This design was run with modified .lib files in place of the original ASAP7 PDK's. Gate delays, capacitances and power were changed (see the excerpt below), so these are not the results of the original ASAP7. The PDK's .lef, .gds and wire RC files are unchanged.

`src/rtl/if_pkg.sv`:
```
// -----------------------------------------------------------------------------
// if_pkg
// Shared definitions for the instruction-fetch stage.
//   XLEN_DEFAULT  : default PC / address width
//   INSTR_NOP     : canonical NOP (addi x0, x0, 0) used for misaligned targets
//   fetch_entry_t : one fetch-queue entry {pc, instr, misalign}
// -----------------------------------------------------------------------------
package if_pkg;

   localparam int          XLEN_DEFAULT = 32;
   localparam logic [31:0] INSTR_NOP    = 32'h0000_0013;

   typedef struct packed {
      logic [XLEN_DEFAULT-1:0] pc;
      logic [31:0]             instr;
      logic                    misalign;
   } fetch_entry_t;

endpackage

```
`src/rtl/if_fetch_unit_if.sv`:
```
// -----------------------------------------------------------------------------
// if_fetch_unit_if
// Bundles the redirect, instruction-memory and decode-side signals of the
// fetch stage. Signal suffixes are written from the fetch unit's viewpoint.
//   master : the fetch unit
//   slave  : its environment (core control, instruction memory, decode)
//
// Handshakes:
//   imem : a request transfers in a cycle where imem_req_o && imem_gnt_i;
//          once raised, imem_req_o/imem_addr_o stay put until granted unless a
//          redirect intervenes. Responses (imem_rvalid_i) come back in request
//          order, one per cycle at most, and cannot be back-pressured.
//   id   : the head entry transfers in a cycle where id_valid_o && id_ready_i;
//          id_pc_o/id_instr_o/id_misalign_o are stable while valid && !ready.
// -----------------------------------------------------------------------------
interface if_fetch_unit_if
   import if_pkg::*;
#(
   parameter int XLEN = XLEN_DEFAULT
);
   logic            redirect_i;
   logic [XLEN-1:0] redirect_addr_i;
   logic            imem_req_o;
   logic [XLEN-1:0] imem_addr_o;
   logic            imem_gnt_i;
   logic            imem_rvalid_i;
   logic [31:0]     imem_rdata_i;
   logic            id_valid_o;
   logic            id_ready_i;
   logic [XLEN-1:0] id_pc_o;
   logic [31:0]     id_instr_o;
   logic            id_misalign_o;

   modport master (
      input  redirect_i, redirect_addr_i, imem_gnt_i, imem_rvalid_i,
             imem_rdata_i, id_ready_i,
      output imem_req_o, imem_addr_o, id_valid_o, id_pc_o, id_instr_o,
             id_misalign_o
   );

   modport slave (
      output redirect_i, redirect_addr_i, imem_gnt_i, imem_rvalid_i,
             imem_rdata_i, id_ready_i,
      input  imem_req_o, imem_addr_o, id_valid_o, id_pc_o, id_instr_o,
             id_misalign_o
   );

endinterface

```
`src/rtl/if_fetch_fifo.sv`:
```
// -----------------------------------------------------------------------------
// if_fetch_fifo
// Registered FIFO of fetch entries; one push and one pop per cycle.
//   clk, rst       : clock, asynchronous active-high reset
//   flush_i        : empty the queue; a push in the same cycle becomes the
//                    sole surviving entry
//   push_i, data_i : write an entry
//   pop_i          : drop the head entry (only when not empty)
//   data_o         : head entry (meaningful only when !empty_o)
//   count_o        : occupancy, full_o / empty_o status
// DEPTH must be a power of two so the pointers wrap naturally.
// -----------------------------------------------------------------------------
module if_fetch_fifo
   import if_pkg::*;
#(
   parameter int  DEPTH = 4,
   parameter type T     = fetch_entry_t
) (
   input  logic                   clk,
   input  logic                   rst,
   input  logic                   flush_i,
   input  logic                   push_i,
   input  logic                   pop_i,
   input  T                       data_i,
   output T                       data_o,
   output logic [$clog2(DEPTH):0] count_o,
   output logic                   full_o,
   output logic                   empty_o
);

   localparam int AW = $clog2(DEPTH);

   T                mem_q [DEPTH];
   logic [AW-1:0]   wr_ptr_q, wr_ptr_d;
   logic [AW-1:0]   rd_ptr_q, rd_ptr_d;
   logic [AW:0]     count_q, count_d;
   logic [AW-1:0]   wr_addr;

   // A flushing push lands in slot 0, which is where rd_ptr restarts.
   assign wr_addr = flush_i ? '0 : wr_ptr_q;

   always_comb begin
      wr_ptr_d = wr_ptr_q;
      rd_ptr_d = rd_ptr_q;
      count_d  = count_q;
      if (flush_i) begin
         rd_ptr_d = '0;
         wr_ptr_d = push_i ? AW'(1) : '0;
         count_d  = push_i ? (AW+1)'(1) : '0;
      end else begin
         if (push_i) wr_ptr_d = wr_ptr_q + AW'(1);
         if (pop_i)  rd_ptr_d = rd_ptr_q + AW'(1);
         unique case ({push_i, pop_i})
            2'b10:   count_d = count_q + (AW+1)'(1);
            2'b01:   count_d = count_q - (AW+1)'(1);
            default: count_d = count_q;
         endcase
      end
   end

   always_ff @(posedge clk or posedge rst) begin
      if (rst) begin
         wr_ptr_q <= '0;
         rd_ptr_q <= '0;
         count_q  <= '0;
      end else begin
         wr_ptr_q <= wr_ptr_d;
         rd_ptr_q <= rd_ptr_d;
         count_q  <= count_d;
      end
   end

   // Storage needs no reset: nothing is read until count says it was written.
   always_ff @(posedge clk) begin
      if (push_i) mem_q[wr_addr] <= data_i;
   end

   assign data_o  = mem_q[rd_ptr_q];
   assign count_o = count_q;
   assign full_o  = (int'(count_q) == DEPTH);
   assign empty_o = (count_q == '0);

endmodule

```
`src/rtl/if_fetch_unit.sv`:
```
// -----------------------------------------------------------------------------
// if_fetch_unit
// Instruction-fetch stage: issues sequential fetches to an in-order
// request/grant memory port, queues returned words and hands {pc, instr} to
// decode. Redirects flush the queue and drop responses still in flight.
//   clk    : clock
//   reset  : asynchronous active-high reset
//   bus    : if_fetch_unit_if.master (redirect, imem_*, id_* signals)
// Optional build macro IF_MISALIGN_CHECK_EN: a redirect to a target with
// addr[1:0] != 0 halts fetching and queues a single NOP marked misaligned
// until the next redirect. Without it id_misalign_o is constant 0.
// -----------------------------------------------------------------------------
module if_fetch_unit
   import if_pkg::*;
#(
   parameter int              XLEN            = XLEN_DEFAULT,
   parameter logic [XLEN-1:0] RESET_VECTOR    = '0,
   parameter int              QDEPTH          = 4,
   parameter int              MAX_OUTSTANDING = 2
) (
   input logic             clk,
   input logic             reset,
   if_fetch_unit_if.master bus
);

   localparam int CW = $clog2(QDEPTH) + 1;

   typedef struct packed {
      logic [XLEN-1:0] pc;
      logic [31:0]     instr;
      logic            misalign;
   } entry_t;

   logic [XLEN-1:0] fetch_pc_q, fetch_pc_d;
   logic [XLEN-1:0] resp_pc_q,  resp_pc_d;
   logic [CW-1:0]   outst_q,    outst_d;
   logic [CW-1:0]   discard_q,  discard_d;
   logic            halt_q,     halt_d;

   logic [CW-1:0]   fifo_count;
   logic            fifo_full, fifo_empty;
   logic            fifo_push, fifo_pop, fifo_flush;
   entry_t          push_entry, head;

   logic            credit_ok, req, granted, pop_req;

   // Every queue slot is reserved at request time, so a response can always
   // be pushed without back-pressuring the memory.
   assign credit_ok = (int'(fifo_count) + int'(outst_q) < QDEPTH) &&
                      (int'(outst_q) < MAX_OUTSTANDING);
   assign req       = !reset && !bus.redirect_i && !halt_q && credit_ok;
   assign granted   = req && bus.imem_gnt_i;
   assign pop_req   = !fifo_empty && bus.id_ready_i;

   always_comb begin
      fetch_pc_d = fetch_pc_q;
      resp_pc_d  = resp_pc_q;
      outst_d    = outst_q;
      discard_d  = discard_q;
      halt_d     = halt_q;
      fifo_push  = 1'b0;
      fifo_flush = 1'b0;
      fifo_pop   = pop_req;
      push_entry = '0;

      if (granted) fetch_pc_d = fetch_pc_q + XLEN'(4);

      if (granted && !bus.imem_rvalid_i)      outst_d = outst_q + CW'(1);
      else if (!granted && bus.imem_rvalid_i) outst_d = outst_q - CW'(1);

      if (bus.redirect_i) begin
         fifo_flush = 1'b1;
         fifo_pop   = 1'b0;
         fetch_pc_d = bus.redirect_addr_i;
         resp_pc_d  = bus.redirect_addr_i;
         // Everything still owed by the memory after this cycle is stale,
         // including the word (if any) arriving right now.
         discard_d  = outst_d;
`ifdef IF_MISALIGN_CHECK_EN
         halt_d = (bus.redirect_addr_i[1:0] != 2'b00);
         if (halt_d) begin
            fifo_push           = 1'b1;
            push_entry.pc       = bus.redirect_addr_i;
            push_entry.instr    = INSTR_NOP;
            push_entry.misalign = 1'b1;
         end
`endif
      end else if (bus.imem_rvalid_i) begin
         if (discard_q != '0) begin
            discard_d = discard_q - CW'(1);
         end else begin
            fifo_push        = 1'b1;
            push_entry.pc    = resp_pc_q;
            push_entry.instr = bus.imem_rdata_i;
            resp_pc_d        = resp_pc_q + XLEN'(4);
         end
      end
   end

   always_ff @(posedge clk or posedge reset) begin
      if (reset) begin
         fetch_pc_q <= RESET_VECTOR;
         resp_pc_q  <= RESET_VECTOR;
         outst_q    <= '0;
         discard_q  <= '0;
         halt_q     <= 1'b0;
      end else begin
         fetch_pc_q <= fetch_pc_d;
         resp_pc_q  <= resp_pc_d;
         outst_q    <= outst_d;
         discard_q  <= discard_d;
         halt_q     <= halt_d;
      end
   end

   if_fetch_fifo #(
      .DEPTH (QDEPTH),
      .T     (entry_t)
   ) u_fifo (
      .clk     (clk),
      .rst     (reset),
      .flush_i (fifo_flush),
      .push_i  (fifo_push),
      .pop_i   (fifo_pop),
      .data_i  (push_entry),
      .data_o  (head),
      .count_o (fifo_count),
      .full_o  (fifo_full),
      .empty_o (fifo_empty)
   );

   overflow_chk: assert property (@(posedge clk) disable iff (reset)
      (fifo_push && fifo_full) |-> (fifo_pop || fifo_flush));

   assign bus.imem_req_o    = req;
   assign bus.imem_addr_o   = fetch_pc_q;
   assign bus.id_valid_o    = !fifo_empty;
   assign bus.id_pc_o       = fifo_empty ? '0 : head.pc;
   assign bus.id_instr_o    = fifo_empty ? '0 : head.instr;
   assign bus.id_misalign_o = fifo_empty ? 1'b0 : head.misalign;

endmodule
```
`src/flat_wrapper.sv`:
```
// flat-port wrapper written by rule: the top's interface ports become plain ports
module if_fetch_unit_flat import if_pkg::*;
#(
   parameter int              XLEN            = XLEN_DEFAULT,
   parameter logic [XLEN-1:0] RESET_VECTOR    = '0,
   parameter int              QDEPTH          = 4,
   parameter int              MAX_OUTSTANDING = 2
)
  (clk, reset, bus_redirect_i, bus_redirect_addr_i, bus_imem_gnt_i, bus_imem_rvalid_i, bus_imem_rdata_i, bus_id_ready_i, bus_imem_req_o, bus_imem_addr_o, bus_id_valid_o, bus_id_pc_o, bus_id_instr_o, bus_id_misalign_o);
  if_fetch_unit_if #(.XLEN(XLEN)) bus_i ();
  input logic clk;
  input logic reset;
  input wire logic [$bits(bus_i.redirect_i)-1:0] bus_redirect_i;
  input wire logic [$bits(bus_i.redirect_addr_i)-1:0] bus_redirect_addr_i;
  input wire logic [$bits(bus_i.imem_gnt_i)-1:0] bus_imem_gnt_i;
  input wire logic [$bits(bus_i.imem_rvalid_i)-1:0] bus_imem_rvalid_i;
  input wire logic [$bits(bus_i.imem_rdata_i)-1:0] bus_imem_rdata_i;
  input wire logic [$bits(bus_i.id_ready_i)-1:0] bus_id_ready_i;
  output wire logic [$bits(bus_i.imem_req_o)-1:0] bus_imem_req_o;
  output wire logic [$bits(bus_i.imem_addr_o)-1:0] bus_imem_addr_o;
  output wire logic [$bits(bus_i.id_valid_o)-1:0] bus_id_valid_o;
  output wire logic [$bits(bus_i.id_pc_o)-1:0] bus_id_pc_o;
  output wire logic [$bits(bus_i.id_instr_o)-1:0] bus_id_instr_o;
  output wire logic [$bits(bus_i.id_misalign_o)-1:0] bus_id_misalign_o;
  assign bus_i.redirect_i = bus_redirect_i;
  assign bus_i.redirect_addr_i = bus_redirect_addr_i;
  assign bus_i.imem_gnt_i = bus_imem_gnt_i;
  assign bus_i.imem_rvalid_i = bus_imem_rvalid_i;
  assign bus_i.imem_rdata_i = bus_imem_rdata_i;
  assign bus_i.id_ready_i = bus_id_ready_i;
  assign bus_imem_req_o = bus_i.imem_req_o;
  assign bus_imem_addr_o = bus_i.imem_addr_o;
  assign bus_id_valid_o = bus_i.id_valid_o;
  assign bus_id_pc_o = bus_i.id_pc_o;
  assign bus_id_instr_o = bus_i.id_instr_o;
  assign bus_id_misalign_o = bus_i.id_misalign_o;
  if_fetch_unit #(.XLEN(XLEN), .RESET_VECTOR(RESET_VECTOR), .QDEPTH(QDEPTH), .MAX_OUTSTANDING(MAX_OUTSTANDING)) u_core (.clk(clk), .reset(reset), .bus(bus_i));
endmodule
```
`config.mk`:
```
export PLATFORM = asap7
export DESIGN_NAME = if_fetch_unit_flat
export DESIGN_NICKNAME = d
export VERILOG_FILES = /design/src/rtl/if_pkg.sv /design/src/rtl/if_fetch_unit_if.sv /design/src/rtl/if_fetch_fifo.sv /design/src/rtl/if_fetch_unit.sv /design/src/flat_wrapper.sv
export SDC_FILE = /design/constraint.sdc
export NUM_CORES = 1
export LEC_CHECK = 0
export BUFFER_PORTS_ARGS = -buffer_cell BUFx2_ASAP7_75t_R
export CAP_MARGIN = 20
export CELL_PAD_IN_SITES_DETAIL_PLACEMENT = 0
export CELL_PAD_IN_SITES_GLOBAL_PLACEMENT = 1
export CORE_MARGIN = 3
export CORE_UTILIZATION = 43
export CORNER = TC
export DETAILED_ROUTE_END_ITERATION = 12
export PLACE_DENSITY_LB_ADDON = 0.1
export SYNTH_ARGS = -nofsm -noshare
export SYNTH_HDL_FRONTEND = slang
export SYNTH_SLANG_ARGS = --single-unit
export TC_NLDM_LIB_FILES = /design/modified/asap7sc7p5t_AO_RVT_TT_nldm_211120.lib /design/modified/asap7sc7p5t_INVBUF_RVT_TT_nldm_220122.lib /design/modified/asap7sc7p5t_OA_RVT_TT_nldm_211120.lib /design/modified/asap7sc7p5t_SIMPLE_RVT_TT_nldm_211120.lib /design/modified/asap7sc7p5t_SEQ_RVT_TT_nldm_220123.lib
```
`constraint.sdc`:
```
# times in ps, capacitances in fF
create_clock -name clk -period 520 [get_ports clk]
set_input_delay 52 -clock clk [delete_from_list [all_inputs] [get_ports clk]]
set_output_delay 52 -clock clk [all_outputs]
set_load 2 [all_outputs]
```
`asap7_excerpts/config.mk`:
```
# From asap7/config.mk (excerpt)
# A value set with ?= is a default, which the design's own settings replace.
export DONT_USE_CELLS          = *x1p*_ASAP7* *xp*_ASAP7*
export DONT_USE_CELLS          += SDF* ICG*
export IO_PLACER_H             ?= M4
export IO_PLACER_V             ?= M5
export PLACE_DENSITY ?= 0.60
export MIN_ROUTING_LAYER       ?= M2
export MIN_CLK_ROUTING_LAYER   ?= M4
export MAX_ROUTING_LAYER       ?= M7
```
`asap7_excerpts/tech.lef`:
```
# From asap7/lef/asap7_tech_1x_201209.lef (excerpt)
LAYER M1
  TYPE ROUTING ;
  DIRECTION VERTICAL ;
  PITCH 0.036 ;
  WIDTH 0.018 ;
END M1
LAYER M2
  TYPE ROUTING ;
  DIRECTION HORIZONTAL ;
  WIDTH 0.018 ;
  PITCH 0.045 0.036 ;
END M2
LAYER M3
  TYPE ROUTING ;
  DIRECTION VERTICAL ;
  PITCH 0.036 ;
  WIDTH 0.018 ;
END M3
LAYER M4
  TYPE ROUTING ;
  DIRECTION HORIZONTAL ;
  PITCH 0.048 ;
  WIDTH 0.024 ;
END M4
LAYER M5
  TYPE ROUTING ;
  DIRECTION VERTICAL ;
  PITCH 0.048 ;
  WIDTH 0.024 ;
END M5
LAYER M6
  TYPE ROUTING ;
  DIRECTION HORIZONTAL ;
  PITCH 0.064 ;
  WIDTH 0.032 ;
END M6
LAYER M7
  TYPE ROUTING ;
  DIRECTION VERTICAL ;
  PITCH 0.064 ;
  WIDTH 0.032 ;
  TYPE ROUTING ;
  DIRECTION VERTICAL ;
END M7
# From asap7/lef/asap7sc7p5t_28_R_1x_220121a.lef (excerpt)
SITE asap7sc7p5t
  CLASS CORE ;
  SIZE 0.054 BY 0.270 ;
END asap7sc7p5t
```
`asap7_excerpts/setRC.tcl`:
```
# From asap7/setRC.tcl (excerpt)
# kohm/um and fF/um, for estimates until the routed wires are extracted.
set_layer_rc -layer M2 -resistance 4.62311E-02 -capacitance 1.84542E-01
set_layer_rc -layer M3 -resistance 3.63251E-02 -capacitance 1.53955E-01
set_layer_rc -layer M4 -resistance 2.03083E-02 -capacitance 1.89434E-01
set_layer_rc -layer M5 -resistance 1.93005E-02 -capacitance 1.71593E-01
set_layer_rc -layer M6 -resistance 1.18619E-02 -capacitance 1.76146E-01
set_layer_rc -layer M7 -resistance 1.25311E-02 -capacitance 1.47030E-01
set_wire_rc -signal -resistance 3.23151E-02 -capacitance 1.73323E-01
set_wire_rc -clock -resistance 5.13971E-02 -capacitance 1.44549E-01
```
`asap7_excerpts/modified/cells.lib`:
```
/* Modified .lib (not the original ASAP7 values) */
/* Excerpt of the modified library that the flow read. Cells: for some kinds of gate, the type with
   the most instances after synthesis (run 1). It also covers part of the worst setup path after
   synthesis (run 1). Delay tables are given for some arcs of that path, cut to the rows and columns
   near its slews and loads. Where several tables fit an arc's edges, the slowest sets its delay;
   tables that set no delay on this path are left out. The other tables are samples, cut to their
   first index points. Units and nominal conditions, the same in each file, are given once.
   Everything else is left out. */
/* /design/modified/asap7sc7p5t_AO_RVT_TT_nldm_211120.lib (modified) */
library (asap7sc7p5t_AO_RVT_TT_nldm_211120) {
  delay_model : table_lookup;
  capacitive_load_unit (1,ff);
  leakage_power_unit : "1pW";
  time_unit : "1ps";
  voltage_unit : "1V";
  nom_voltage : 0.7;
  lu_table_template (delay_template_7x7_x1) {
    variable_1 : input_net_transition;
    variable_2 : total_output_net_capacitance;
  }
  cell (AO21x1_ASAP7_75t_R) {
    area : 0.08748;
    leakage_power () {
      value : 150.453;
    }
    pin (Y) {
      direction : output;
      function : "(A1 * A2) + (B)";
      max_capacitance : 46.08;
    }
    pin (A1) {
      direction : input;
      capacitance : 0.378097;
    }
    pin (A2) {
      direction : input;
      capacitance : 0.387614;
    }
    pin (B) {
      direction : input;
      capacitance : 0.388101;
    }
  }
  cell (AO221x1_ASAP7_75t_R) {
    area : 0.1458;
    pin (Y) {
      direction : output;
      function : "(A1 * A2) + (B1 * B2) + (C)";
      max_capacitance : 46.08;
      timing () {
        related_pin : "C";
        timing_sense : positive_unate;
        timing_type : combinational;
        when : "(A1 * !A2 * !B1 * !B2)";
        cell_rise (delay_template_7x7_x1) {
          index_1 ("10, 20");
          index_2 ("0.72, 1.44");
          values ( \
            "25.5964, 29.8469", \
            "29.9997, 34.2286" \
          );
        }
      }
    }
    pin (A1) {
      direction : input;
      capacitance : 0.320899;
    }
    pin (A2) {
      direction : input;
      capacitance : 0.297572;
    }
    pin (B1) {
      direction : input;
      capacitance : 0.352128;
    }
    pin (B2) {
      direction : input;
      capacitance : 0.329769;
    }
    pin (C) {
      direction : input;
      capacitance : 0.327527;
    }
  }
}
/* /design/modified/asap7sc7p5t_INVBUF_RVT_TT_nldm_220122.lib (modified) */
library (asap7sc7p5t_INVBUF_RVT_TT_nldm_211120) {
  lu_table_template (delay_template_7x7_x1) {
    variable_1 : input_net_transition;
    variable_2 : total_output_net_capacitance;
  }
  power_lut_template (power_template_7x7_x1) {
    variable_1 : input_transition_time;
    variable_2 : total_output_net_capacitance;
  }
  cell (BUFx2_ASAP7_75t_R) {
    area : 0.0729;
    leakage_power () {
      value : 111.869;
    }
    pin (Y) {
      direction : output;
      function : "A";
      max_capacitance : 92.16;
      timing () {
        related_pin : "A";
        timing_sense : positive_unate;
        timing_type : combinational;
        cell_rise (delay_template_7x7_x1) {
          index_1 ("10, 20, 40, 80");
          index_2 ("1.44, 2.88, 5.76");
          values ( \
            "28.5967, 33.5572, 42.8552", \
            "33.5336, 38.5277, 47.618", \
            "41.7199, 46.8704, 56.0556", \
            "52.813, 58.1169, 67.3687" \
          );
        }
      }
      internal_power () {
        related_pin : "A";
        rise_power (power_template_7x7_x1) {
          index_1 ("5, 10");
          index_2 ("1.44, 2.88");
          values ( \
            "0.161627, 0.169357", \
            "0.158238, 0.165325" \
          );
        }
      }
    }
    pin (A) {
      direction : input;
      capacitance : 0.427423;
    }
  }
  cell (INVx1_ASAP7_75t_R) {
    area : 0.04374;
    leakage_power () {
      value : 51.6704;
    }
    pin (Y) {
      direction : output;
      function : "!A";
      max_capacitance : 46.08;
      timing () {
        related_pin : "A";
        timing_sense : negative_unate;
        timing_type : combinational;
        cell_rise (delay_template_7x7_x1) {
          index_1 ("5, 10");
          index_2 ("23.04, 46.08");
          values ( \
            "111.25, 217.434", \
            "113.226, 219.405" \
          );
        }
      }
    }
    pin (A) {
      direction : input;
      capacitance : 0.626127;
    }
  }
}
/* /design/modified/asap7sc7p5t_OA_RVT_TT_nldm_211120.lib (modified) */
library (asap7sc7p5t_OA_RVT_TT_nldm_211120) {
  lu_table_template (delay_template_7x7_x1) {
    variable_1 : input_net_transition;
    variable_2 : total_output_net_capacitance;
  }
  cell (OA21x2_ASAP7_75t_R) {
    area : 0.10206;
    leakage_power () {
      value : 311.188;
    }
    pin (Y) {
      direction : output;
      function : "(A1 * B) + (A2 * B)";
      max_capacitance : 92.16;
      timing () {
        related_pin : "A1";
        timing_sense : positive_unate;
        timing_type : combinational;
        cell_rise (delay_template_7x7_x1) {
          index_1 ("5, 10");
          index_2 ("1.44, 2.88");
          values ( \
            "31.973, 37.5633", \
            "34.2784, 39.8649" \
          );
        }
      }
    }
    pin (A1) {
      direction : input;
      capacitance : 0.371638;
    }
    pin (A2) {
      direction : input;
      capacitance : 0.391877;
    }
    pin (B) {
      direction : input;
      capacitance : 0.383678;
    }
  }
}
/* /design/modified/asap7sc7p5t_SIMPLE_RVT_TT_nldm_211120.lib (modified) */
library (asap7sc7p5t_SIMPLE_RVT_TT_nldm_211120) {
  lu_table_template (delay_template_7x7_x1) {
    variable_1 : input_net_transition;
    variable_2 : total_output_net_capacitance;
  }
  power_lut_template (power_template_7x7_x1) {
    variable_1 : input_transition_time;
    variable_2 : total_output_net_capacitance;
  }
  cell (AND2x2_ASAP7_75t_R) {
    area : 0.08748;
    leakage_power () {
      value : 179.743;
    }
    pin (Y) {
      direction : output;
      function : "(A * B)";
      max_capacitance : 92.16;
    }
    pin (A) {
      direction : input;
      capacitance : 0.314162;
    }
    pin (B) {
      direction : input;
      capacitance : 0.342109;
    }
  }
  cell (AND2x4_ASAP7_75t_R) {
    area : 0.1458;
    pin (Y) {
      direction : output;
      function : "(A * B)";
      max_capacitance : 184.32;
      timing () {
        related_pin : "A";
        timing_sense : positive_unate;
        timing_type : combinational;
        cell_rise (delay_template_7x7_x1) {
          index_1 ("40, 80, 160");
          index_2 ("2.88, 5.76, 11.52");
          values ( \
            "40.4604, 46.1566, 55.9293", \
            "48.7641, 54.5409, 64.4857", \
            "59.472, 65.5595, 75.6516" \
          );
        }
      }
    }
    pin (A) {
      direction : input;
      capacitance : 0.664833;
    }
    pin (B) {
      direction : input;
      capacitance : 0.641171;
    }
  }
  cell (AND5x1_ASAP7_75t_R) {
    area : 0.11664;
    pin (Y) {
      direction : output;
      function : "(A * B * C * D * E)";
      max_capacitance : 368.64;
      timing () {
        related_pin : "E";
        timing_sense : positive_unate;
        timing_type : combinational;
        cell_rise (delay_template_7x7_x1) {
          index_1 ("80, 160, 320");
          index_2 ("5.76, 11.52");
          values ( \
            "107.561, 143.91", \
            "115.889, 152.601", \
            "127.363, 164.526" \
          );
        }
      }
    }
    pin (A) {
      direction : input;
      capacitance : 0.335045;
    }
    pin (B) {
      direction : input;
      capacitance : 0.30398;
    }
    pin (C) {
      direction : input;
      capacitance : 0.303377;
    }
    pin (D) {
      direction : input;
      capacitance : 0.304312;
    }
    pin (E) {
      direction : input;
      capacitance : 0.328266;
    }
  }
  cell (NAND2x1_ASAP7_75t_R) {
    area : 0.08748;
    leakage_power () {
      value : 98.5343;
    }
    pin (Y) {
      direction : output;
      function : "(!A) + (!B)";
      max_capacitance : 46.08;
      timing () {
        related_pin : "A";
        timing_sense : negative_unate;
        timing_type : combinational;
        cell_rise (delay_template_7x7_x1) {
          index_1 ("5, 10, 20");
          index_2 ("0.72, 1.44, 2.88");
          values ( \
            "16.292, 20.9458, 30.0228", \
            "18.9852, 23.7918, 32.8384", \
            "24.7286, 29.4446, 38.6033" \
          );
        }
      }
      internal_power () {
        related_pin : "B";
        rise_power (power_template_7x7_x1) {
          index_1 ("5, 10");
          index_2 ("0.72, 1.44");
          values ( \
            "0.12991, 0.135077", \
            "0.124799, 0.128848" \
          );
        }
      }
    }
    pin (A) {
      direction : input;
      capacitance : 0.851557;
    }
    pin (B) {
      direction : input;
      capacitance : 0.851685;
    }
  }
  cell (NOR2x1_ASAP7_75t_R) {
    area : 0.08748;
    leakage_power () {
      value : 108.323;
    }
    pin (Y) {
      direction : output;
      function : "(!A * !B)";
      max_capacitance : 46.08;
      timing () {
        related_pin : "A";
        timing_sense : negative_unate;
        timing_type : combinational;
        cell_rise (delay_template_7x7_x1) {
          index_1 ("5, 10, 20");
          index_2 ("0.72, 1.44, 2.88");
          values ( \
            "9.8759, 12.8614, 18.7428", \
            "11.4759, 14.4849, 20.3969", \
            "14.0162, 17.3645, 23.3082" \
          );
        }
      }
    }
    pin (A) {
      direction : input;
      capacitance : 1.00136;
    }
    pin (B) {
      direction : input;
      capacitance : 1.01718;
    }
  }
  cell (OR3x1_ASAP7_75t_R) {
    area : 0.08748;
    leakage_power () {
      value : 160.034;
    }
    pin (Y) {
      direction : output;
      function : "(A) + (B) + (C)";
      max_capacitance : 46.08;
      timing () {
        related_pin : "A";
        timing_sense : positive_unate;
        timing_type : combinational;
        cell_rise (delay_template_7x7_x1) {
          index_1 ("5, 10, 20");
          index_2 ("0.72, 1.44");
          values ( \
            "11.309, 13.9102", \
            "12.7333, 15.3297", \
            "15.1771, 17.7797" \
          );
        }
      }
    }
    pin (A) {
      direction : input;
      capacitance : 0.561934;
    }
    pin (B) {
      direction : input;
      capacitance : 0.525409;
    }
    pin (C) {
      direction : input;
      capacitance : 0.525681;
    }
  }
  cell (TIEHIx1_ASAP7_75t_R) {
    area : 0.04374;
    leakage_power () {
      value : 1.25387;
    }
    pin (H) {
      direction : output;
      function : "1";
    }
  }
  cell (XOR2x2_ASAP7_75t_R) {
    area : 0.16038;
    leakage_power () {
      value : 279.975;
    }
    pin (Y) {
      direction : output;
      function : "(A * !B) + (!A * B)";
      max_capacitance : 92.16;
      timing () {
        related_pin : "A";
        timing_sense : positive_unate;
        timing_type : combinational;
        when : "!B";
        cell_rise (delay_template_7x7_x1) {
          index_1 ("5, 10, 20");
          index_2 ("1.44, 2.88, 5.76");
          values ( \
            "19.2618, 22.5285, 28.1271", \
            "20.2705, 23.5349, 29.1334", \
            "22.1408, 25.39, 30.969" \
          );
        }
      }
    }
    pin (A) {
      direction : input;
      capacitance : 0.755086;
    }
    pin (B) {
      direction : input;
      capacitance : 0.797065;
    }
  }
}
/* /design/modified/asap7sc7p5t_SEQ_RVT_TT_nldm_220123.lib (modified) */
library (asap7sc7p5t_SEQ_RVT_TT_nldm_220123) {
  lu_table_template (delay_template_7x7) {
    variable_1 : input_net_transition;
    variable_2 : total_output_net_capacitance;
  }
  power_lut_template (passive_power_template_7x1) {
    variable_1 : input_transition_time;
  }
  cell (DFFHQNx1_ASAP7_75t_R) {
    area : 0.2916;
    leakage_power () {
      value : 199.871;
    }
    pin (QN) {
      direction : output;
      function : "IQN";
      max_capacitance : 46.08;
      timing () {
        related_pin : "CLK";
        timing_sense : non_unate;
        timing_type : rising_edge;
        cell_rise (delay_template_7x7) {
          index_1 ("5, 10, 20");
          index_2 ("0.72, 1.44");
          values ( \
            "68.453, 75.5674", \
            "70.9725, 78.095", \
            "75.7296, 82.8541" \
          );
        }
      }
    }
    pin (CLK) {
      direction : input;
      capacitance : 0.389284;
      internal_power () {
        when : "(!D * !QN)";
        fall_power (passive_power_template_7x1) {
          index_1 ("5, 10");
          values ( \
            "0.677128, 0.673078" \
          );
        }
      }
    }
    pin (D) {
      direction : input;
      capacitance : 0.458234;
    }
    ff (IQN,IQNN) {
      clocked_on : "CLK";
      next_state : "!D";
    }
  }
}
```
The following results are with the modified .lib, not the original.
; ---- The excerpt's cells in the synthesized netlist (run 1)
[synth_cells_by_type]
columns = lib_cell, n, area_um2
row1 = BUFx2, 321, 23.401
row2 = DFFHQNx1, 256, 74.650
row3 = NAND2x1, 207, 18.108
row4 = AO21x1, 199, 17.409
row5 = INVx1, 179, 7.829
row6 = OA21x2, 140, 14.288
row7 = AND2x2, 118, 10.323
row8 = NOR2x1, 107, 9.360
row9 = OR3x1, 34, 2.974
row10 = XOR2x2, 17, 2.726
row11 = AO221x1, 9, 1.312
row12 = AND5x1, 2, 0.233
row13 = AND2x4, 1, 0.146
row14 = TIEHIx1, 1, 0.044
row15 = other types (27), 566, 84.914
row16 = total, 2157, 267.718

; ---- Worst setup path after synthesis (run 1), arc by arc
; OpenSTA, ideal clock, no wires.
[synth_launch]
path_kind = input -> register
port_arrival_ps = 52.0
[synth_path_arcs]
columns = lib_cell, arc, edge_in_out, in_slew_ps, fanout, load_fF, arc_delay_ps
row1 = INVx1, A->Y, fall->rise, 0.0, 76, 45.83, 214.3
row2 = AND5x1, E->Y, rise->rise, 468.6, 4, 1.77, 112.0
row3 = AND2x4, A->Y, rise->rise, 48.5, 10, 3.72, 43.9
row4 = BUFx2, A->Y, rise->rise, 21.9, 10, 4.20, 43.5
row5 = AND3x1, A->Y, rise->rise, 33.9, 1, 0.32, 42.1
row6 = AO221x1, C->Y, rise->rise, 15.5, 1, 0.43, 26.3
row7 = BUFx2, A->Y, rise->rise, 14.9, 1, 0.46, 27.6
[synth_path_end]
t_arrival_ps = 561.7
required_ps = 492.0
path_slack_ps = -69.7

The following results are with the modified .lib, not the original.
==> metrics.md, run 1 <==
| Metric | Value |
|---|---|
| CP bufs+invs | `4` |
| RSZ-0062 raised after global routing | `true` |
| Syn avg cell area | `around 0.12 sq um` |
| CTS buffer count | `22` |
| Synth top area share | `0.279` |
| Failing checks | `negative setup slack` |
| Core box area | `612 sq um` |
| Worst setup EP type | `output pin` |
| Most frequent CP cell | `BUFx12f` |
| Multi-input logic area | `approximately 120 sq um` |
| Fmax | `1810 MHz` |
| Number of I/O port buffers | `167` |
| Initial Util | `0.438` |
| Sequential Area | `just over 100 sq um` |
| Register area share after synthesis | `0.385` |
| Mapped Cells | `approximately 2,200` |
| Synth cell count leaders | `321 x BUFx2, 256 x DFFHQNx1, 207 x NAND2x1, 199 x AO21x1, 179 x INVx1` |
| PD cells | `9440 mW/mm^2` |
| DRT Wirelength | `around 6 mm` |
| Synth async-reset ratio | `0.227` |
| Die width | `31.0 um` |
| Post-DP HPWL | `approximately 3.8 mm` |
| CP Launch Type | `flip-flop` |
| Slowest cell on crit path | `DFFASRHQNx1` |
| CTS root buffer | `BUFx8` |
| Share of cells above drive strength 1 | `0.441` |
| Fin nets | `2,299` |
| Gp weighted congestion | `0.525` |
| Max cap viols | `0` |
| Clk slew on worst S/H paths | `around 22 ps` |
| Post-layout util | `0.474` |
| Worst endpoint required time | `468 ps` |
| Initial DRC count | `361` |
| Post-synth top flop | `DFFHQNx1` |
| Top fanout value on the critical path | `13` |
| Most common cell in the netlist | `BUFx2` |
| Hold_ws | `7.36 ps` |
| Cell Area, Placed | `between 200 and 300 sq um` |
| Leading area contributor after synthesis | `DFFHQNx1` |
| Max H-tree Level | `1` |
| Outcome | `finished with violations` |
| Layout area overhead | `8.20%` |
| Vias per cell | `about 7` |
| Setup WS pre-CTS | `65.4 ps` |
| Post-route DRC | `0` |
| First-pass GRT wire length | `roughly 9.0 mm` |
| Top post-synthesis cells by area | `DFFHQNx1 28%, DFFASRHQNx1 11%, BUFx2 8.7%` |
| Area of the mapped netlist | `268 sq um` |
| Top-level port count | `around 170` |
| Clock sinks | `between 300 and 400` |
| Fin. Hold Viols | `0` |
| DR pass1 iterations | `4` |
| P_leak | `0.311 uW` |
| Peak supply drop | `roughly 2800 uV` |
| Die height | `31.0 um` |
| Final Power | `2730 uW` |
| Vias in the first global route | `between 15,000 and 20,000` |
| FF+latch count, synth | `331` |
| # diodes | `0` |
| Clk_skew | `13.3 ps` |
| Cell Chain, Critical Path | `BUFx6f -> BUFx12f -> BUFx12f -> NAND2x1 -> OA211x2 -> OA21x2 -> BUFx2` |
| Worst Max-Slew Pin Slew | `approximately 200 ps` |
| Remaining Overflow, GRT | `0` |
| CTS Buffer Depth | `3` |
| Critical path's top delay family | `buffers and inverters` |
| Die area | `958 sq um` |
| Final ANT Viol Nets | `0` |
| Slew Viols, Final | `0` |
| Critical path arrival | `500 ps` |
| Period utilization | `1.06` |
| Skew-Pair Late Insertion Delay | `about 140 ps` |
| Hold Path Class | `primary input to flip-flop` |
| Post-layout worst setup margin | `-32.0 ps` |
| Worst Path Class, Setup | `flip-flop to output pin` |
| FILL cells | `3,199` |
| CTS tree | `done` |
| Design Area, Final | `around 290 sq um` |
| Slew margin rel. | `0.362` |
| Yosys cell types | `just over 40` |
| Routed via count | `between 15,000 and 20,000` |
| Min cycle time layout | `around 550 ps` |
| WL/cell | `2.54 um` |
| Largest stage delay on the critical path | `94 ps` |
| Syn. warnings | `1` |
| All-Layer GR Usage | `0.0722` |
| Final setup fails | `64` |
| Pin count of the biggest net entering global routing | `76` |
| Row count | `91` |
[worst paths after layout]
| path | startpoint | endpoint | slack [ps] | cells past startpoint |
|---|---|---|---|---|
| worst min register to register | u_core.u_fifo.mem_q[2][58] | u_core.u_fifo.mem_q[2][58] | 75 | 1 |
| worst max-delay path | u_core.u_fifo.rd_ptr_q[0] | bus_id_pc_o[23] | -32 | 7 |
| worst max register to register | u_core.u_fifo.count_o[0] | u_core.bus.imem_addr_o[28] | 41 | 7 |
| worst min-delay path | bus_imem_rvalid_i | u_core.outst_q[1] | 7 | 4 |
| max in group asynchronous | reset | u_core.bus.imem_addr_o[29] | 441 | 5 |
| min in group asynchronous | reset | u_core.bus.imem_addr_o[21] | 13 | 5 |
[final cells by class]
| class | count | area share |
|---|---|---|
| multi-input cells | 1165 | 0.408 |
| flip-flops and latches | 331 | 0.356 |
| repair buffers | 453 | 0.149 |
| inverters | 179 | 0.0273 |
| clock buffers | 31 | 0.0269 |
| well taps | 182 | 0.0183 |
| tie cells | 76 | 0.0115 |
| clock inverters | 9 | 0.00221 |
| repair inverters | 1 | 0.000302 |
[placed cells by master (no fill, tap or decap), drive strengths merged]
cell / instances
DFFHQN: 256
OAI21: 22
OR3: 34
TIEHI: 75
AO31: 1
XOR2: 17
AND3: 15
DFFASRHQN: 75
AND2: 119
AOI22: 1
OA21: 140
TIELO: 1
XNOR2: 15
AOI211: 2
AO21: 199
AO222: 1
NAND2: 208
AO221: 9
NOR3: 1
OR2: 18
AO22: 3
OA211: 131
AND5: 2
OR4: 23
NAND3: 1
BUF: 484
INV: 189
NOR2: 108
AO32: 10
OR5: 14
AOI221: 1
AND4: 11
AOI21: 59
[metal layers]
metal,track usage,up-vias,routed length (um),share of wire
M7,0,-,0,0
M6,0,0,0,0
M5,0.0119,0,134,0.022
M4,0.0238,111,510,0.083
M3,0.141,664,2840,0.46
M2,0.175,9690,2670,0.43
M1,-,6818,-,-
[kinds of logic (layout without fill, tap and decap cells)]
family                 Yosys count  after routing  share of synthesized area
other                            2             76                   0.000327
AND/OR/NAND/NOR                554            554                      0.186
XOR/XNOR                        32             32                     0.0192
flip-flops                     331            331                      0.385
buffers and inverters          659            673                      0.184
AO/OA/AOI/OAI                  579            579                      0.226
[what timing repair did]
action	CTS	global route
pin swaps	7	59
gates resized for setup	109	137
hold buffers	218	1
setup endpoints to repair	65	65
endpoints found under the hold margin	275	1
gates cloned	9	15
setup buffers	9	2
[state kept, by name (all words and copies together) (netlist names)]
name	cells
u_core.u_fifo.mem_q	256
u_core.resp_pc_q	31
u_core.u_fifo.wr_ptr_q	2
u_core.outst_q	3
u_core.bus.imem_addr_o	31
u_core.discard_q	3
u_core.u_fifo.rd_ptr_q	2
u_core.u_fifo.count_o	3
[metrics by stage]
| stage | cells | setup TNS, ps |
|---|---|---|
| 6_report | 2427 | -1642 |
| 2_1_floorplan | 2231 | 0 |
| 4_1_cts | 2409 | -2088 |
| 3_3_place_gp | 2133 | 0 |
| 3_5_place_dp | 2133 | 0 |
| 5_1_grt | 2427 | -2890 |
[worst register-to-register path: cells and delay by family (launching register included)]
family	cells	stage delay, ps
compound gates	4	232
buf+inv	2	84
flops	1	110
simple gates	1	28
[power by group]
part           leakage (uW)  switching [uW]  internal, uW  total, uW
Clock                0.0105             247           292        540
Combinational         0.241             416           603       1020
Sequential           0.0598             101          1070       1180
(Power assumes the default switching activity.)
==> inputs of run 2 (changes only) <==
Settings changed: CORE_UTILIZATION 43 to 44.
Clock period 520 ps to 640 ps, I/O delays scaled along.
The following results are with the modified .lib, not the original.
==> run 2 against run 1 <==
  * The flow now finishes without violations
  * Register-to-register slack improved by 50 ps
  * Sequential cell count did not move
  * Wire length fell by 7.0%
  * First-iteration DRC count rose by 1.7%
  * Sequential share of layout area rose by 2.5 points
  * Die area fell by 1.8%
  * Setup slack improved by 55 ps
  * Global-route usage fell by 0.12 points
  * Worst hold slack got worse by 0.47 ps
==> metrics.md, run 2 (synthesis results as in run 1) <==
| Metric | Value |
|---|---|
| P_leak | `0.279 uW` |
| DRT Wirelength | `~5.7 mm` |
| Clk_skew | `10.8 ps` |
| Max reg flops | `~260` |
| All-Layer GR Usage | `0.0711` |
| Post-layout util | `0.453` |
| Post-route DRC | `0` |
| Final ANT Viol Nets | `0` |
| Hold EP | `u_core.bus.imem_addr_o[23]` |
| Die area | `940 sq um` |
| Remaining Overflow, GRT | `0` |
| Top fanout value on the critical path | `approximately 60` |
| DR pass1 iterations | `4` |
| Largest Register | `u_core.u_fifo.mem_q` |
| Most common cell after layout, fill and taps aside | `BUFx2` |
| CP bufs+invs | `3` |
| Layout area overhead | `1.21%` |
| Outcome | `finished, final reports clean` |
| Skew-Pair Late Insertion Delay | `140 ps` |
| Pin count of the biggest net entering global routing | `~110` |
| Final setup fails | `0` |
| Fin. Hold Viols | `0` |
| CTS root buffer | `BUFx8` |
| Worst R2R End | `u_core.u_fifo.mem_q[2][38]` |
| Cell Chain, Critical Path | `BUFx6f -> BUFx12f -> NAND2x1 -> OA211x2 -> OA21x2 -> BUFx2` |
| Most frequent cells in the layout | `314 x BUFx2, 256 x DFFHQNx1, 207 x NAND2x1` |
| Top-level port count | `about 170` |
| Initial Util | `0.447` |
| CTS buffer count | `22` |
| Post-layout worst setup margin | `~23 ps` |
| First-pass GRT wire length | `8.63 mm` |
| CP Launch Type | `flip-flop` |
| Core box area | `598 sq um` |
| Share of cells above drive strength 1 | `0.387` |
| Design Area, Final | `271 sq um` |
| Gp weighted congestion | `around 0.54` |
| Min cycle time layout | `617 ps` |
| Post-CTS Repair Setup Buffers | `0` |
| Row count | `90` |
| Slew margin rel. | `0.284` |
| Reg2reg setup slack | `91 ps` |
| RSZ-0062 raised after global routing | `false` |
| Slew Viols, Final | `0` |
| Peak supply drop | `3300 uV` |
| Post-DP HPWL | `between 3 and 4 mm` |
| Period utilization | `0.964` |
| # diodes | `0` |
| Initial DRC count | `367` |
| Total Negative Setup Slacks | `0 ps` |
| Critical path's top delay family | `buffers and inverters` |
| Worst Max-Slew Pin Slew | `approximately 230 ps` |
| Fin nets | `between 2,000 and 2,500` |
| CP Depth | `6` |
| CTS tree | `done` |
| Worst endpoint required time | `576 ps` |
| WL/cell | `2.48 um` |
| Max cap viols | `0` |
| Hold Path Cell Cnt | `4` |
| Clock sinks | `331` |
| Die height | `30.7 um` |
| Largest stage delay on the critical path | `99 ps` |
| Max H-tree Level | `1` |
| FILL cells | `approximately 3,000` |
| Worst setup EP type | `output pin` |
| Worst Path Class, Setup | `flip-flop to output pin` |
| Slowest cell on crit path | `DFFASRHQNx1` |
| Die width | `about 31 um` |
| R2R depth | `7` |
| Fmax | `1620 MHz` |
| Vias per cell | `7.18` |
| Hold_sp | `bus_redirect_addr_i[23]` |
| Clk slew on worst S/H paths | `22 ps` |
| Hold Path Class | `primary input to flip-flop` |
| Number of I/O port buffers | `167` |
| Routed via count | `16,500` |
| Vias in the first global route | `14,900` |
| R2R Path Start | `u_core.discard_q[0]` |
| Critical path arrival | `553 ps` |
| Cell Area, Placed | `249 sq um` |
| PD cells | `7750 mW/mm^2` |
| Setup WS pre-CTS | `136 ps` |
| CTS Buffer Depth | `3` |
## run 2: worst max-delay path by stage
stage | startpoint | end | slack [ps]
detailed placement | bus_redirect_i | u_core.u_fifo.mem_q[3][34] | 136
global route | u_core.u_fifo.rd_ptr_q[1] | bus_id_pc_o[22] | 3
global placement | bus_redirect_i | u_core.u_fifo.mem_q[3][34] | 136
CTS | u_core.u_fifo.rd_ptr_q[1] | bus_id_pc_o[22] | 7
floorplan | reset | u_core.bus.imem_addr_o[16] | 38
finish | u_core.u_fifo.rd_ptr_q[0] | bus_id_instr_o[5] | 23
## run 2: repair_timing
item / 4_1_cts / 5_1_grt
hold endpoints to repair: 216 / 2
endpoints found under the setup margin: 0 / 61
hold buffers: 141 / 2
gates resized for setup: 0 / 6
## run 2: metrics by stage
step	std cells	hold WS, ps	total power, uW
3_3_place_gp	2122	74.5	1610
5_1_grt	2306	0.338	2180
6_report	2306	6.89	2100
4_1_cts	2303	0.371	2120
3_5_place_dp	2122	75.2	1610
2_1_floorplan	2231	71.1	1580
## run 2: where the power goes
part | leakage (uW) | internal, uW | switching, uW
combinational | 0.206 | 344 | 292
sequential | 0.0598 | 873 | 76.3
clock | 0.0133 | 316 | 197
total | 0.279 | 1530 | 566
## run 2: final cells by class
type	instances	area, sq um	share of cell area
clock inverters	2	0.146	0.000538
repair buffers	335	25.6	0.0947
inverters	179	7.86	0.0290
multi-input cells	1165	115	0.426
tie cells	76	3.32	0.0123
clock buffers	38	10.4	0.0382
well taps	180	5.25	0.0194
flip-flops and latches	331	103	0.380
## run 2: metal layers
metal | vias to the layer above | global-route usage | routed length [um]
M1 | 6581 | - | -
M2 | 9204 | 0.172 | 2460
M3 | 667 | 0.137 | 2600
M4 | 97 | 0.0255 | 529
M5 | 0 | 0.0114 | 132
M6 | 0 | 0 | 0
M7 | - | 0 | 0
## run 2: worst reg2reg max path, delay by kind of cell (launching register included)
| family | cells | stage delay, ps |
|---|---|---|
| DFF | 1 | 115 |
| buffers and inverters | 2 | 139 |
| and+or+nand+nor | 4 | 249 |
| AOI/OAI and AO/OA | 1 | 18 |
==> inputs of run 3 (changes only) <==
Settings changed: ABC_AREA set to 1, SYNTH_HIERARCHICAL set to 1, SYNTH_MINIMUM_KEEP_SIZE set to 0.
The following results are with the modified .lib, not the original.
==> run 3 against run 2 <==
  * Largest power group unchanged
  * Critical path depth grew 1
  * Critical endpoint is now bus_id_pc_o[17]
  * Worst hold slack lost 3.9 ps
  * Final cell count grew 8.6%
  * Clock-buffer cell count shrank 8
==> metrics.md, run 3 <==
| Metric | Value |
|---|---|
| R2R depth | `10` |
| Sw Share | `0.281` |
| Skew-Pair Late Insertion Delay | `146 ps` |
| Mapped Cells | `roughly 2,100` |
| Row count | `90` |
| Reg2reg setup slack | `115 ps` |
| Post-DP HPWL | `~4.2 mm` |
| WL/cell | `2.42 um` |
| Cell Int Power | `roughly 1600 uW` |
| Post-layout worst setup margin | `between 20 and 25 ps` |
| Most frequent cells in the layout | `353 x NOR2x1, 344 x AO21x1, 267 x BUFx2` |
| FILL cells | `3,207` |
| Routed via count | `between 15,000 and 20,000` |
| Die area | `945 sq um` |
| Fin nets | `~2,400` |
| Final Power | `roughly 2300 uW` |
| All-Layer GR Usage | `0.0738` |
| Post-route DRC | `0` |
| Most common cell after layout, fill and taps aside | `NOR2x1` |
| Clock sinks | `335` |
| # diodes | `0` |
| Core box area | `~600 sq um` |
| Hold Path Class | `primary input to flip-flop` |
| Syn avg cell area | `~0.13 sq um` |
| Worst endpoint required time | `576 ps` |
| Max reg flops | `260` |
| Slew Viols, Final | `0` |
| DR pass1 iterations | `4` |
| Setup WS pre-CTS | `121 ps` |
| Peak supply drop | `2730 uV` |
| CTS buffer count | `23` |
| Pin count of the biggest net entering global routing | `133` |
| Fin. Hold Viols | `0` |
| Worst Max-Slew Pin Slew | `roughly 270 ps` |
| Post-placement cell count | `2,361` |
| Worst setup EP type | `output pin` |
| Number of I/O port buffers | `168` |
| Hold_ws | `2.98 ps` |
| Outcome | `finished, final reports clean` |
| Layout area overhead | `8.34%` |
| RSZ-0062 raised after global routing | `true` |
| Remaining Overflow, GRT | `0` |
| Share of cells above drive strength 1 | `0.237` |
| Period utilization | `0.967` |
| Non-filler cells, final | `2,505` |
| Initial DRC count | `265` |
| Die height | `30.7 um` |
| Syn. warnings | `34` |
| Top fanout value on the critical path | `52` |
| Top-level port count | `169` |
| PD cells | `roughly 7700 mW/mm^2` |
| CTS root buffer | `BUFx8` |
| First-pass GRT wire length | `roughly 9 mm` |
| Crit path to | `bus_id_pc_o[17]` |
| Flop pwr share | `0.485` |
| DRT Wirelength | `6.07 mm` |
| Worst R2R End | `u_core/u_fifo/mem_q[2][7]` |
| Slew margin rel. | `0.170` |
| P_leak | `0.282 uW` |
| Crit path launch | `u_core/u_fifo/rd_ptr_q[0]` |
| Clock share of power | `0.209` |
| Largest Register | `u_core/u_fifo/mem_q` |
| Max H-tree Level | `1` |
| Post-layout util | `0.486` |
| Final setup fails | `0` |
| CP Launch Type | `flip-flop` |
| Clk slew on worst S/H paths | `25 ps` |
| Clk_skew | `12.2 ps` |
| Psw | `633 uW` |
| Vias in the first global route | `between 15,000 and 20,000` |
| Logic pwr share | `0.306` |
| CTS Buffer Depth | `3` |
| Die width | `between 30 and 40 um` |
| Gp weighted congestion | `0.545` |
| Fmax | `around 1600 MHz` |
| Critical path arrival | `555 ps` |
| CTS tree | `done` |
| Vias per cell | `approximately 7.1` |
| R2R Path Start | `u_core/discard_q[0]` |
| Initial Util | `0.449` |
| Area of the mapped netlist | `269 sq um` |
| Final ANT Viol Nets | `0` |
| Min cycle time layout | `619 ps` |
| Max cap viols | `0` |
| Worst Path Class, Setup | `flip-flop to output pin` |
run 3: repair_timing:
| item | 4_1_cts | 5_1_grt |
|---|---|---|
| gates resized for setup | 7 | 12 |
| endpoints found under the setup margin | 42 | 65 |
| cloned | 0 | 3 |
| hold buffers | 96 | 1 |
| endpoints found under the hold margin | 248 | 1 |
| setup buffers | 0 | 2 |
run 3: layer usage:
layer | track usage | vias to the layer above | wire (um)
M7 | 0 | - | 0
M5 | 0.0124 | 0 | 152
M6 | 0 | 0 | 0
M2 | 0.175 | 9767 | 2560
M1 | - | 7155 | -
M3 | 0.145 | 629 | 2850
M4 | 0.0261 | 112 | 514
run 3: how the worst min path moves through the flow:
stage	startpoint	endpoint	slack [ps]	depth (start not counted)
2_1_floorplan	reset	u_core/u_fifo/count_o[0]	45	1
3_3_place_gp	u_core/u_fifo/mem_q[3][26]	u_core/u_fifo/mem_q[3][26]	71	1
3_5_place_dp	u_core/u_fifo/mem_q[3][20]	u_core/u_fifo/mem_q[3][20]	72	1
4_1_cts	bus_redirect_addr_i[22]	u_core/bus.imem_addr_o[22]	0.1	5
5_1_grt	bus_imem_rdata_i[0]	u_core/u_fifo/mem_q[3][1]	0.3	5
6_report	bus_redirect_addr_i[7]	u_core/resp_pc_q[7]	3	4
run 3: power by group through the flow:
stage          combinational [uW]  sequential, uW  clock [uW]
6_report                      691            1090         471
4_1_cts                       693            1090         480
5_1_grt                       738            1100         498
3_3_place_gp                  676            1120           0
2_1_floorplan                 626            1110           0
3_5_place_dp                  680            1120           0
run 3: worst max-delay path, cell delays in order (launching register included):
cell and delay, ps:
DFFASRHQNx1 116, INVx5 47, BUFx6f 70, AO21x1 35, AO21x1 32, NAND2x1 24, AND2x2 35, BUFx2 34
run 3: final cells by class:
class / instances / area, sq um / area share
multi-input cells: 1438 / 139 / 0.476
flip-flops and latches: 335 / 104 / 0.357
repair buffers: 302 / 24.5 / 0.0841
clock buffers: 30 / 8.31 / 0.0285
inverters: 129 / 5.88 / 0.0201
well taps: 180 / 5.25 / 0.0180
tie cells: 79 / 3.46 / 0.0118
clock inverters: 12 / 1.02 / 0.00350
run 3: through the flow:
stage	area [sq um]	setup TNS [ps]
3_3_place_gp	274	0
4_1_cts	290	0
2_1_floorplan	273	0
5_1_grt	292	-16.8
6_report	292	0
3_5_place_dp	274	0
